### src/rtl/vc_intc_pkg.sv
// Shared register map and CTRL bit positions for the vc interrupt controller.
package vc_intc_pkg;

  localparam logic [3:0] REG_PEND  = 4'd0;
  localparam logic [3:0] REG_EN    = 4'd1;
  localparam logic [3:0] REG_MODE  = 4'd2;
  localparam logic [3:0] REG_POL   = 4'd3;
  localparam logic [3:0] REG_CLAIM = 4'd4;
  localparam logic [3:0] REG_CTRL  = 4'd5;
  localparam logic [3:0] REG_SET   = 4'd6;

  localparam int CTRL_GIE = 0;
  localparam int CTRL_IRQ = 1;

endpackage

### src/rtl/vc_intc_if.sv
// I/O register bus between the execute unit and the interrupt controller.
interface vc_intc_if #(
  parameter int RV = 16
) ();
  logic [3:0]    io_addr;
  logic          io_write;
  logic          io_read;
  logic [RV-1:0] io_wdata;
  logic [RV-1:0] io_rdata;

  modport master (output io_addr, output io_write, output io_read, output io_wdata,
                  input io_rdata);
  modport slave  (input io_addr, input io_write, input io_read, input io_wdata,
                  output io_rdata);
endinterface

### src/rtl/vc_intc_src.sv
// One interrupt source: optional synchroniser, polarity, edge history and
// the sticky edge-mode pending flop.
module vc_intc_src #(
  parameter bit SYNC = 1'b1
) (
  input  logic clk,
  input  logic reset,
  input  logic src_in,
  input  logic pol,
  input  logic mode,
  input  logic cfg_upd,
  input  logic set_req,
  input  logic clr_req,
  output logic pend
);

  logic s_raw;
  logic s;
  logic hist;
  logic rise;
  logic pend_e;

  generate
    if (SYNC) begin : g_sync
      logic sync1;
      logic sync2;
      // Two-flop synchroniser for the asynchronous source.
      always_ff @(posedge clk or negedge reset) begin
        if (!reset) begin
          sync1 <= 1'b0;
          sync2 <= 1'b0;
        end else begin
          sync1 <= src_in;
          sync2 <= sync1;
        end
      end
      assign s_raw = sync2;
    end else begin : g_nosync
      assign s_raw = src_in;
    end
  endgenerate

  assign s = s_raw ^ pol;
  // The cycle after a MODE/POL change compares against stale history, so it
  // must not count as an edge.
  assign rise = s & ~hist & ~cfg_upd;

  // Edge history always tracks the polarity-corrected level.
  always_ff @(posedge clk or negedge reset) begin
    if (!reset) hist <= 1'b0;
    else        hist <= s;
  end

  // Edge pending: set beats clear; level mode discards it.
  always_ff @(posedge clk or negedge reset) begin
    if (!reset)                pend_e <= 1'b0;
    else if (!mode)            pend_e <= 1'b0;
    else if (rise || set_req)  pend_e <= 1'b1;
    else if (clr_req)          pend_e <= 1'b0;
  end

  assign pend = mode ? pend_e : s;

endmodule

### src/rtl/vc_intc.sv
// Parametrised interrupt controller: per-source config registers, claim
// priority encoder, register read mux and the registered interrupt request.
module vc_intc
  import vc_intc_pkg::*;
#(
  parameter int NSRC = 8,
  parameter int RV   = 16,
  parameter bit SYNC = 1'b1
) (
  input  logic            clk,
  input  logic            reset,
  input  logic [NSRC-1:0] src,
  vc_intc_if.slave        bus,
  output logic            interrupt
);

  logic [NSRC-1:0] en;
  logic [NSRC-1:0] mode;
  logic [NSRC-1:0] pol;
  logic [NSRC-1:0] cfg_upd;
  logic [NSRC-1:0] pend;
  logic [NSRC-1:0] active;
  logic [NSRC-1:0] claim_oh;
  logic [RV-1:0]   claim_val;
  logic            gie;
  logic            wr_pend, wr_en, wr_mode, wr_pol, wr_ctrl, wr_set, rd_claim;
  logic            unused_wdata;

  assign wr_pend  = bus.io_write && (bus.io_addr == REG_PEND);
  assign wr_en    = bus.io_write && (bus.io_addr == REG_EN);
  assign wr_mode  = bus.io_write && (bus.io_addr == REG_MODE);
  assign wr_pol   = bus.io_write && (bus.io_addr == REG_POL);
  assign wr_ctrl  = bus.io_write && (bus.io_addr == REG_CTRL);
  assign wr_set   = bus.io_write && (bus.io_addr == REG_SET);
  assign rd_claim = bus.io_read  && (bus.io_addr == REG_CLAIM);

  assign unused_wdata = ^bus.io_wdata;
  assign active = pend & en;

  generate
    for (genvar i = 0; i < NSRC; i++) begin : g_src
      vc_intc_src #(.SYNC(SYNC)) u_src (
        .clk     (clk),
        .reset   (reset),
        .src_in  (src[i]),
        .pol     (pol[i]),
        .mode    (mode[i]),
        .cfg_upd (cfg_upd[i]),
        .set_req (wr_set & bus.io_wdata[i]),
        .clr_req ((wr_pend & bus.io_wdata[i]) | (rd_claim & claim_oh[i])),
        .pend    (pend[i])
      );
    end
  endgenerate

  // Lowest-index enabled pending source wins the claim.
  always_comb begin
    claim_oh  = '0;
    claim_val = '0;
    for (int i = NSRC - 1; i >= 0; i--) begin
      if (active[i]) begin
        claim_oh    = '0;
        claim_oh[i] = 1'b1;
        claim_val   = RV'(i + 1);
      end
    end
  end

  // Configuration registers; cfg_upd flags sources whose MODE/POL bit flips.
  always_ff @(posedge clk or negedge reset) begin
    if (!reset) begin
      en      <= '0;
      mode    <= '0;
      pol     <= '0;
      gie     <= 1'b0;
      cfg_upd <= '0;
    end else begin
      cfg_upd <= (wr_mode ? (bus.io_wdata[NSRC-1:0] ^ mode) : '0)
               | (wr_pol  ? (bus.io_wdata[NSRC-1:0] ^ pol)  : '0);
      if (wr_en)   en   <= bus.io_wdata[NSRC-1:0];
      if (wr_mode) mode <= bus.io_wdata[NSRC-1:0];
      if (wr_pol)  pol  <= bus.io_wdata[NSRC-1:0];
      if (wr_ctrl) gie  <= bus.io_wdata[CTRL_GIE];
    end
  end

  // Registered request to the execute unit.
  always_ff @(posedge clk or negedge reset) begin
    if (!reset) interrupt <= 1'b0;
    else        interrupt <= gie && (|active);
  end

  // Combinational register read mux.
  always_comb begin
    bus.io_rdata = '0;
    case (bus.io_addr)
      REG_PEND:  bus.io_rdata = RV'(pend);
      REG_EN:    bus.io_rdata = RV'(en);
      REG_MODE:  bus.io_rdata = RV'(mode);
      REG_POL:   bus.io_rdata = RV'(pol);
      REG_CLAIM: bus.io_rdata = claim_val;
      REG_CTRL: begin
        bus.io_rdata[CTRL_GIE] = gie;
        bus.io_rdata[CTRL_IRQ] = interrupt;
      end
      default:   bus.io_rdata = '0;
    endcase
  end

endmodule

### src/flat_wrapper.sv
// flat-port wrapper written by rule: the top's interface ports become plain ports
module vc_intc_flat import vc_intc_pkg::*;
#(
  parameter int NSRC = 8,
  parameter int RV   = 16,
  parameter bit SYNC = 1'b1
)
  (clk, reset, src, interrupt, bus_io_addr, bus_io_write, bus_io_read, bus_io_wdata, bus_io_rdata);
  vc_intc_if #(.RV(RV)) bus_i ();
  input  logic clk;
  input  logic reset;
  input  logic [NSRC-1:0] src;
  output logic interrupt;
  input wire logic [$bits(bus_i.io_addr)-1:0] bus_io_addr;
  input wire logic [$bits(bus_i.io_write)-1:0] bus_io_write;
  input wire logic [$bits(bus_i.io_read)-1:0] bus_io_read;
  input wire logic [$bits(bus_i.io_wdata)-1:0] bus_io_wdata;
  output wire logic [$bits(bus_i.io_rdata)-1:0] bus_io_rdata;
  assign bus_i.io_addr = bus_io_addr;
  assign bus_i.io_write = bus_io_write;
  assign bus_i.io_read = bus_io_read;
  assign bus_i.io_wdata = bus_io_wdata;
  assign bus_io_rdata = bus_i.io_rdata;
  vc_intc #(.NSRC(NSRC), .RV(RV), .SYNC(SYNC)) u_core (.clk(clk), .reset(reset), .src(src), .bus(bus_i), .interrupt(interrupt));
endmodule
### config.mk
export PLATFORM = asap7
export DESIGN_NAME = vc_intc_flat
export DESIGN_NICKNAME = d
export VERILOG_FILES = /design/src/rtl/vc_intc_pkg.sv /design/src/rtl/vc_intc_if.sv /design/src/rtl/vc_intc_src.sv /design/src/rtl/vc_intc.sv /design/src/flat_wrapper.sv
export SDC_FILE = /design/constraint.sdc
export NUM_CORES = 1
export LEC_CHECK = 0
export ABC_AREA = 1
export BUFFER_PORTS_ARGS = -buffer_cell BUFx4_ASAP7_75t_R
export CORE_ASPECT_RATIO = 1.2
export CORE_MARGIN = 0.75
export CORE_UTILIZATION = 46
export CORNER = BC
export CTS_BUF_LIST = BUFx2_ASAP7_75t_R
export DETAILED_ROUTE_END_ITERATION = 10
export PLACE_DENSITY_LB_ADDON = 0.08
export SYNTH_ARGS = -nofsm -noshare
export SYNTH_HDL_FRONTEND = slang
export SYNTH_SLANG_ARGS = --single-unit
### constraint.sdc
# times in ps, capacitances in fF
create_clock -name clk -period 200 [get_ports clk]
set_input_delay 10 -clock clk [delete_from_list [all_inputs] [get_ports clk]]
set_output_delay 10 -clock clk [all_outputs]
set_load 0.5 [all_outputs]
**Word level (Yosys, flattened, before mapping)**

Index checks and enable logic that the tools add are counted.

- Bits in registers: 66
- Bits of input ports: 32
- Logic and storage cells: 198

- Equal/unequal tests: 14
- Multiplexer cells: 52
- Bitwise gates (word level): 76
- Reduce and logical (&&, ||, !) cells: 18

Operators with widths:

| cell | count |
|---|---|
| 16-bit two-way mux | 7 |
| 8-bit two-way mux | 10 |
| 14-bit case mux with 5 select lines | 1 |
| 1-bit AND | 40 |
| 1-bit two-way mux | 32 |
| 3-bit != test (second input constant) | 8 |
| 1-bit NOT | 16 |
| 8-bit XOR | 2 |
| 4-bit by 3-bit == test with 1-bit output (second input constant) | 3 |
| 2-bit case mux with 6 select lines | 1 |
| 8-bit AND | 1 |
| 4-bit by 2-bit == test with 1-bit output (second input constant) | 2 |
| 1-bit logical AND | 8 |
| 1-bit logical OR | 8 |
| 1-bit bitwise OR | 8 |
| 8-bit bitwise OR | 1 |
| 8-bit OR reduction | 1 |
| 1-bit XOR | 8 |
| 4-bit by 1-bit == test with 1-bit output (second input constant) | 1 |
| 4-bit logical NOT | 1 |
| 4-bit two-way mux | 1 |

**Logic depth before layout (Yosys ltp)**

- Depth in word-level cells: 16
- Mapped depth: 9
- Gate-level depth less buffers: 9

**Modules after synthesis**

Synthesis repeated with hierarchy kept, for this count alone.

- Cell total of the unflattened synthesis: 452
- Area, all modules: 59.341 um^2

Modules (own cells, without submodules):

| module | instances | cells an instance | area each (um^2) | sequential area each (um^2) |
|---|---|---|---|---|
| vc_intc | 1 | 300 | 37.529 | 12.889 |
| vc_intc_src | 8 | 19 | 2.726 | 1.516 |

**Worst setup path after synthesis**

OpenSTA, ideal clock, no wires.

- Path type: register to register
- Start point: reg u_core.mode[3]
- End point: reg u_core.g_src[6].u_src.pend_e
- Setup time: 15.4 ps
- Data arrival time: 160.1 ps
- Slack: 24.4 ps
- Stages on the path, launching flop included: 9
- Path buffers: 0
- Period minus slack after synthesis: 175.6 ps
- Path through: DFFASRHQNx1 -> NOR2x1 -> AOI21x1 -> NAND2x2 -> INVx1 -> NOR2x2 -> NAND2x2 -> OAI21x1 -> AOI21x1

- Cells in the longest elaborated chain, start to end: 9

RTL lines:

| item | RTL line | source |
|---|---|---|
| start: declaration | vc_intc.sv:18 | `logic [NSRC-1:0] mode;` |
| start signal: assignment | vc_intc.sv:81 | `if (wr_mode) mode <= bus.io_wdata[NSRC-1:0];` |
| 1-bit two-way mux | vc_intc_src.sv:62 | `assign pend = mode ? pend_e : s;` |
| 8-bit AND | vc_intc.sv:38 | `assign active = pend & en;` |
| 8-bit two-way mux (4 in a row) | vc_intc.sv:61 | `if (active[i]) begin` |
| 1-bit AND | vc_intc.sv:50 | `.clr_req ((wr_pend & bus.io_wdata[i]) \| (rd_claim & claim_oh[i])),` |
| 1-bit bitwise OR | vc_intc.sv:50 |  |
| 3-bit != test (no source line) | n/a |  |
| end signal: assignment | vc_intc_src.sv:57 | `else if (!mode) pend_e <= 1'b0;` |
| end signal: assignment | vc_intc_src.sv:58 | `else if (rise \|\| set_req) pend_e <= 1'b1;` |
| end signal: assignment | vc_intc_src.sv:59 | `else if (clr_req) pend_e <= 1'b0;` |
| end: declaration | vc_intc_src.sv:21 | `logic pend_e;` |

Every way passes these cells.
A chain may end at the register's enable or synchronous reset.

**Worst setup path after layout**

- Start point: reg u_core.pol[4]
- End point: out bus_io_rdata[3]

- Cells in the longest elaborated chain, start to end: 9

RTL lines:

| item | RTL line | source |
|---|---|---|
| start: declaration | vc_intc.sv:19 | `logic [NSRC-1:0] pol;` |
| start signal: assignment | vc_intc.sv:82 | `if (wr_pol) pol <= bus.io_wdata[NSRC-1:0];` |
| 1-bit XOR | vc_intc_src.sv:43 | `assign s = s_raw ^ pol;` |
| named net u_core.g_src[4].u_src.s | vc_intc_src.sv:18 | `logic s;` |
| 1-bit two-way mux | vc_intc_src.sv:62 |  |
| 8-bit AND | vc_intc.sv:38 |  |
| 16-bit two-way mux (5 in a row) | vc_intc.sv:61 |  |
| 14-bit case mux with 5 select lines | vc_intc.sv:96 | `case (bus.io_addr)` |
| end: declaration | flat_wrapper.sv:18 | `output wire logic [$bits(bus_i.io_rdata)-1:0] bus_io_rdata;` |

The timed path passes the listed nets, and every way through them passes these cells.

==> metrics.txt <==
# TYPE chip_impl_metric gauge
chip_impl_metric{name="m4_length",unit="um"} 94
chip_impl_metric{name="area_growth",unit="%"} 28.0
chip_impl_metric{name="grt_overflow_total",unit=""} 0
chip_impl_metric{name="data_arrival_time_of_the_critical_path",unit="ps"} 226
chip_impl_metric{name="cap_violations",unit=""} 0
chip_impl_info{name="rsz0062_at_grt",value="yes"} 1
chip_impl_info{name="cts_tree",value="done"} 1
chip_impl_metric{name="count_of_mapped_cells_out_of_synthesis",unit=""} 380
chip_impl_metric{name="dr.pass1.iters",unit=""} 4
chip_impl_metric{name="multiInputGateArea",unit="sq um"} 24.1
chip_impl_metric{name="worst_r2r_path_depth",unit=""} 8
chip_impl_info{name="top_cells_by_area_synth",value="DFFASRHQNx1_ASAP7_75t_R 47%, AO21x1_ASAP7_75t_R 5.7%, INVx1_ASAP7_75t_R 5.2%, AOI21x1_ASAP7_75t_R 4.8%, AND3x1_ASAP7_75t_R 4.4%"} 1
chip_impl_metric{name="wirelength_m2",unit="um"} 416
chip_impl_info{name="worstSetupEndpoint",value="bus_io_rdata[3]"} 1
chip_impl_metric{name="chipWidth",unit="um"} 11.3
chip_impl_metric{name="worst_slew_margin_rel",unit="%"} 63.0
chip_impl_metric{name="regToRegSetupSlack",unit="ps"} 14
chip_impl_metric{name="layout.cells.non_filler",unit=""} 645
chip_impl_metric{name="buffer_ports.inserted",unit=""} 32
chip_impl_info{name="min_path_type",value="in -> async"} 1
chip_impl_metric{name="fp.dieArea",unit="sq um"} 151
chip_impl_metric{name="seq_power_share",unit="%"} 39.7
chip_impl_metric{name="clock_skew",unit="ps"} 4.27
chip_impl_metric{name="worst-endpoint-required",unit="ps"} 190
chip_impl_info{name="worstSetupEndpointType",value="output port"} 1
chip_impl_info{name="run_status",value="finished, violations left"} 1
chip_impl_metric{name="finish.net_count",unit=""} 586
chip_impl_metric{name="share_of_post_route_cells_with_drive_strength_above_1",unit="%"} 33.5
chip_impl_metric{name="final.min_clock_period",unit="ps"} 236
chip_impl_info{name="worstSetupPathType",value="reg -> out"} 1
chip_impl_metric{name="syn_avg_cell_area",unit="sq um"} 0.141
chip_impl_metric{name="power.net_switching",unit="uW"} 517
chip_impl_metric{name="drt-wirelength-per-cell",unit="um"} 1.71
chip_impl_metric{name="gp_congestion",unit=""} 0.593
chip_impl_metric{name="htree_levels",unit=""} 3
chip_impl_metric{name="yosysUniqueCellTypes",unit=""} 36
chip_impl_metric{name="synth_top_cell_area_share",unit="%"} 46.8
chip_impl_info{name="worstReg2RegStart",value="u_core.pol[4]$_DFFE_PN0P_"} 1
chip_impl_metric{name="crit_fanout",unit=""} 4
chip_impl_metric{name="p_int",unit="uW"} 811
chip_impl_info{name="clk_root_buffer_cell",value="BUFx2_ASAP7_75t_R"} 1
chip_impl_metric{name="worst_slew_pin_tran",unit="ps"} 118
chip_impl_info{name="critPathLaunch",value="u_core.pol[4]$_DFFE_PN0P_"} 1
chip_impl_info{name="layout.cells.most_common_list",value="66 x DFFASRHQNx1_ASAP7_75t_R, 66 x TIEHIx1_ASAP7_75t_R, 64 x BUFx2_ASAP7_75t_R, 62 x INVx1_ASAP7_75t_R, 35 x AO21x1_ASAP7_75t_R"} 1
chip_impl_info{name="largest_family_of_logic_cells_by_synthesized_area",value="compound AO/OA/AOI/OAI gates"} 1
chip_impl_metric{name="final_critical_path_setup_slack",unit="ps"} -36.3
chip_impl_metric{name="power_per_cell_area",unit="mW/mm^2"} 19400
chip_impl_metric{name="insertion_delay",unit="ps"} 48
chip_impl_metric{name="grt_pass1_vias",unit=""} 3791
chip_impl_metric{name="die-height",unit="um"} 13.3
chip_impl_metric{name="drt_first_iter_violations",unit=""} 77
chip_impl_metric{name="p_sw_share",unit="%"} 38.9
chip_impl_metric{name="ys_seq_area_share",unit="%"} 46.8
chip_impl_metric{name="clock.fmax",unit="MHz"} 4230
chip_impl_info{name="worst_setup_path_start_kind",value="flip-flop"} 1
chip_impl_metric{name="synth_simple_gate_area_share",unit="%"} 20.5
chip_impl_metric{name="min_period_over_period",unit="%"} 118
chip_impl_metric{name="synth_xor_area_share",unit="%"} 3.33
chip_impl_metric{name="synth-adder-area-share",unit="%"} 0
chip_impl_metric{name="route.m3.wl",unit="um"} 567
chip_impl_metric{name="num_antenna_cells",unit=""} 0
chip_impl_metric{name="grt_max_degree",unit=""} 36
chip_impl_metric{name="num_rows",unit=""} 43
chip_impl_metric{name="post_synthesis_compound_gate_area_fraction",unit="%"} 20.8
chip_impl_metric{name="fillers",unit=""} 663
chip_impl_metric{name="finalSetupTns",unit="ps"} -141
chip_impl_metric{name="share_of_power_burned_in_combinational_logic",unit="%"} 39.4
chip_impl_metric{name="final_core_utilization",unit="%"} 59.9
chip_impl_metric{name="grt.total_usage",unit="%"} 9.62
chip_impl_metric{name="clock_path_buffers",unit=""} 2
chip_impl_metric{name="yosys_register_bits",unit=""} 66
chip_impl_metric{name="initial_utilization",unit="%"} 46.8
chip_impl_metric{name="detailroute.via_count",unit=""} 3927
chip_impl_metric{name="power.static_leakage",unit="nW"} 34.2
chip_impl_metric{name="setup-violations-final",unit=""} 6
chip_impl_info{name="synth_top_cell_by_area",value="DFFASRHQNx1_ASAP7_75t_R"} 1
chip_impl_metric{name="final-max-slew-violation-count",unit=""} 0
chip_impl_metric{name="finalHoldViolations",unit=""} 0
chip_impl_metric{name="area.sequential",unit="sq um"} 25.0
chip_impl_metric{name="wl",unit="um"} 1110
chip_impl_info{name="worst_r2r_endpoint",value="u_core.g_src[7].u_src.pend_e$_DFFE_PN0P_"} 1
chip_impl_info{name="failed_checks",value="negative setup slack"} 1
chip_impl_metric{name="cts.reportedPaths.clkPinSlew",unit="ps"} 28
chip_impl_metric{name="dpl.cell_count",unit=""} 561
chip_impl_metric{name="detail-route-antenna-nets",unit=""} 0
chip_impl_metric{name="post_syn_area",unit="sq um"} 53.4
chip_impl_metric{name="max-vdd-ir-drop",unit="mV"} 9.46
chip_impl_metric{name="top_level_pins",unit=""} 49
chip_impl_metric{name="dp_slack",unit="ps"} 8.47
chip_impl_metric{name="tritoncts_num_sinks",unit=""} 66
chip_impl_metric{name="core_region_area",unit="sq um"} 114
chip_impl_metric{name="wire_length_of_the_first_global_routing_pass",unit="um"} 1800
chip_impl_metric{name="clock_power_share",unit="%"} 20.8
chip_impl_metric{name="drc_errors",unit=""} 0
chip_impl_metric{name="cts-buffers-inserted",unit=""} 9
chip_impl_metric{name="yosysWarnings",unit=""} 1
chip_impl_metric{name="detailed_place_hpwl",unit="um"} 741
chip_impl_metric{name="vias_per_cell",unit=""} 6.09
-- cells by family (layout without fill, tap and decap cells) --
group,after synthesis,count (layout)
DFF,66,66
other,2,74
AOI/OAI and AO/OA,102,102
and+or+nand+nor,114,114
xor gates and xnor gates,11,11
buffers and inverters,85,192
-- what timing repair did --
action / in CTS / in global routing
setup endpoints to repair: 8 / 8
endpoints found under the hold margin: 103 / 0
hold buffers: 55 / 0
gates resized for setup: 8 / 3
pin swaps: 16 / 6
setup buffers: 11 / 3
-- Yosys cell counts --
cell type                count
AO21x1_ASAP7_75t_R          35
OR5x1_ASAP7_75t_R            3
AND4x1_ASAP7_75t_R           1
BUFx3_ASAP7_75t_R            6
OR2x2_ASAP7_75t_R            2
NOR3x1_ASAP7_75t_R           1
NOR2x1_ASAP7_75t_R          27
AO221x1_ASAP7_75t_R          1
AO32x1_ASAP7_75t_R          11
NAND2x2_ASAP7_75t_R          6
TIEHIx1_ASAP7_75t_R          1
OA21x2_ASAP7_75t_R           9
AOI221x1_ASAP7_75t_R         1
NOR2x2_ASAP7_75t_R           4
XNOR2x2_ASAP7_75t_R          7
AO22x1_ASAP7_75t_R           3
NAND3x1_ASAP7_75t_R          1
OR4x1_ASAP7_75t_R            4
AOI22x1_ASAP7_75t_R          1
NAND2x1_ASAP7_75t_R         17
XOR2x2_ASAP7_75t_R           3
INVx1_ASAP7_75t_R           64
AOI211x1_ASAP7_75t_R         3
XNOR2x1_ASAP7_75t_R          1
AND2x2_ASAP7_75t_R          19
DFFASRHQNx1_ASAP7_75t_R     66
INVx2_ASAP7_75t_R            1
AOI21x1_ASAP7_75t_R         22
TIELOx1_ASAP7_75t_R          1
OAI21x1_ASAP7_75t_R         13
AND3x1_ASAP7_75t_R          27
AND2x4_ASAP7_75t_R           1
BUFx4f_ASAP7_75t_R           2
OA211x2_ASAP7_75t_R          3
BUFx2_ASAP7_75t_R           12
OR4x2_ASAP7_75t_R            1
-- critical path: stages, from the launching register on --
cell and delay [ps]:
DFFASRHQNx1_ASAP7_75t_R 53, XOR2x2_ASAP7_75t_R 30, NAND2x1_ASAP7_75t_R 8, AOI21x1_ASAP7_75t_R 20
NOR2x2_ASAP7_75t_R 12, AND3x4_ASAP7_75t_R 21, NAND2x2_ASAP7_75t_R 8, OAI21x1_ASAP7_75t_R 9
BUFx4f_ASAP7_75t_R 15
-- power by group through the flow --
stage | logic, mW | clock network (mW) | registers (mW)
after floorplan | 0.361 | 0 | 0.540
after global placement | 0.449 | 0 | 0.543
after detailed placement | 0.451 | 0 | 0.544
after CTS | 0.517 | 0.281 | 0.528
after global routing | 0.549 | 0.298 | 0.532
final | 0.523 | 0.277 | 0.528
-- flip-flops by register name, indices dropped and copies added, names as in the netlist --
signal / cells
u_core.g_src.u_src.pend_e: 8
u_core.g_src.u_src.hist: 8
u_core.interrupt: 1
u_core.mode: 8
u_core.en: 8
u_core.cfg_upd: 8
u_core.pol: 8
u_core.gie: 1
u_core.g_src.u_src.g_sync.sync2: 8
u_core.g_src.u_src.g_sync.sync1: 8
-- metal layers --
metal | share of wire (%) | GRT usage, %
M2 | 38 | 23.0
M3 | 51 | 19.1
M4 | 8.5 | 2.49
M5 | 2.4 | 2.62
M6 | 0 | 0
M7 | 0 | 0
-- area by class of cell --
type                            instances  area share (%)
Clock buffer                            9           0.959
Sequential cell                        66            36.6
Timing Repair Buffer                  111            13.8
Tap cell                               86            3.67
Clock inverter                          7           0.789
Tie cell                               74            4.73
Multi-Input combinational cell        227            35.2
Inverter                               65            4.22
-- how the worst min path moves through the flow --
stage	from	end	slack [ps]
2_1_floorplan	reset	u_core.cfg_upd[0]$_DFF_PN0_	-7
3_3_place_gp	src[7]	u_core.g_src[7].u_src.g_sync.sync1$_DFF_PN0_	16
3_5_place_dp	src[7]	u_core.g_src[7].u_src.g_sync.sync1$_DFF_PN0_	16
4_1_cts	bus_io_wdata[1]	u_core.pol[1]$_DFFE_PN0P_	1
5_1_grt	bus_io_wdata[1]	u_core.pol[1]$_DFFE_PN0P_	0.1
6_report	reset	u_core.g_src[5].u_src.hist$_DFF_PN0_	2
-- metrics by stage --
stage          hold WS, ps  power, mW  cell area, sq um
2_1_floorplan        -6.90      0.900              56.6
3_3_place_gp          16.2      0.992              61.7
3_5_place_dp          16.3      0.995              61.7
4_1_cts               1.19       1.33              68.2
5_1_grt              0.123       1.38              68.4
6_report              2.35       1.33              68.4
Note: power is estimated with default switching activity, not from simulation.
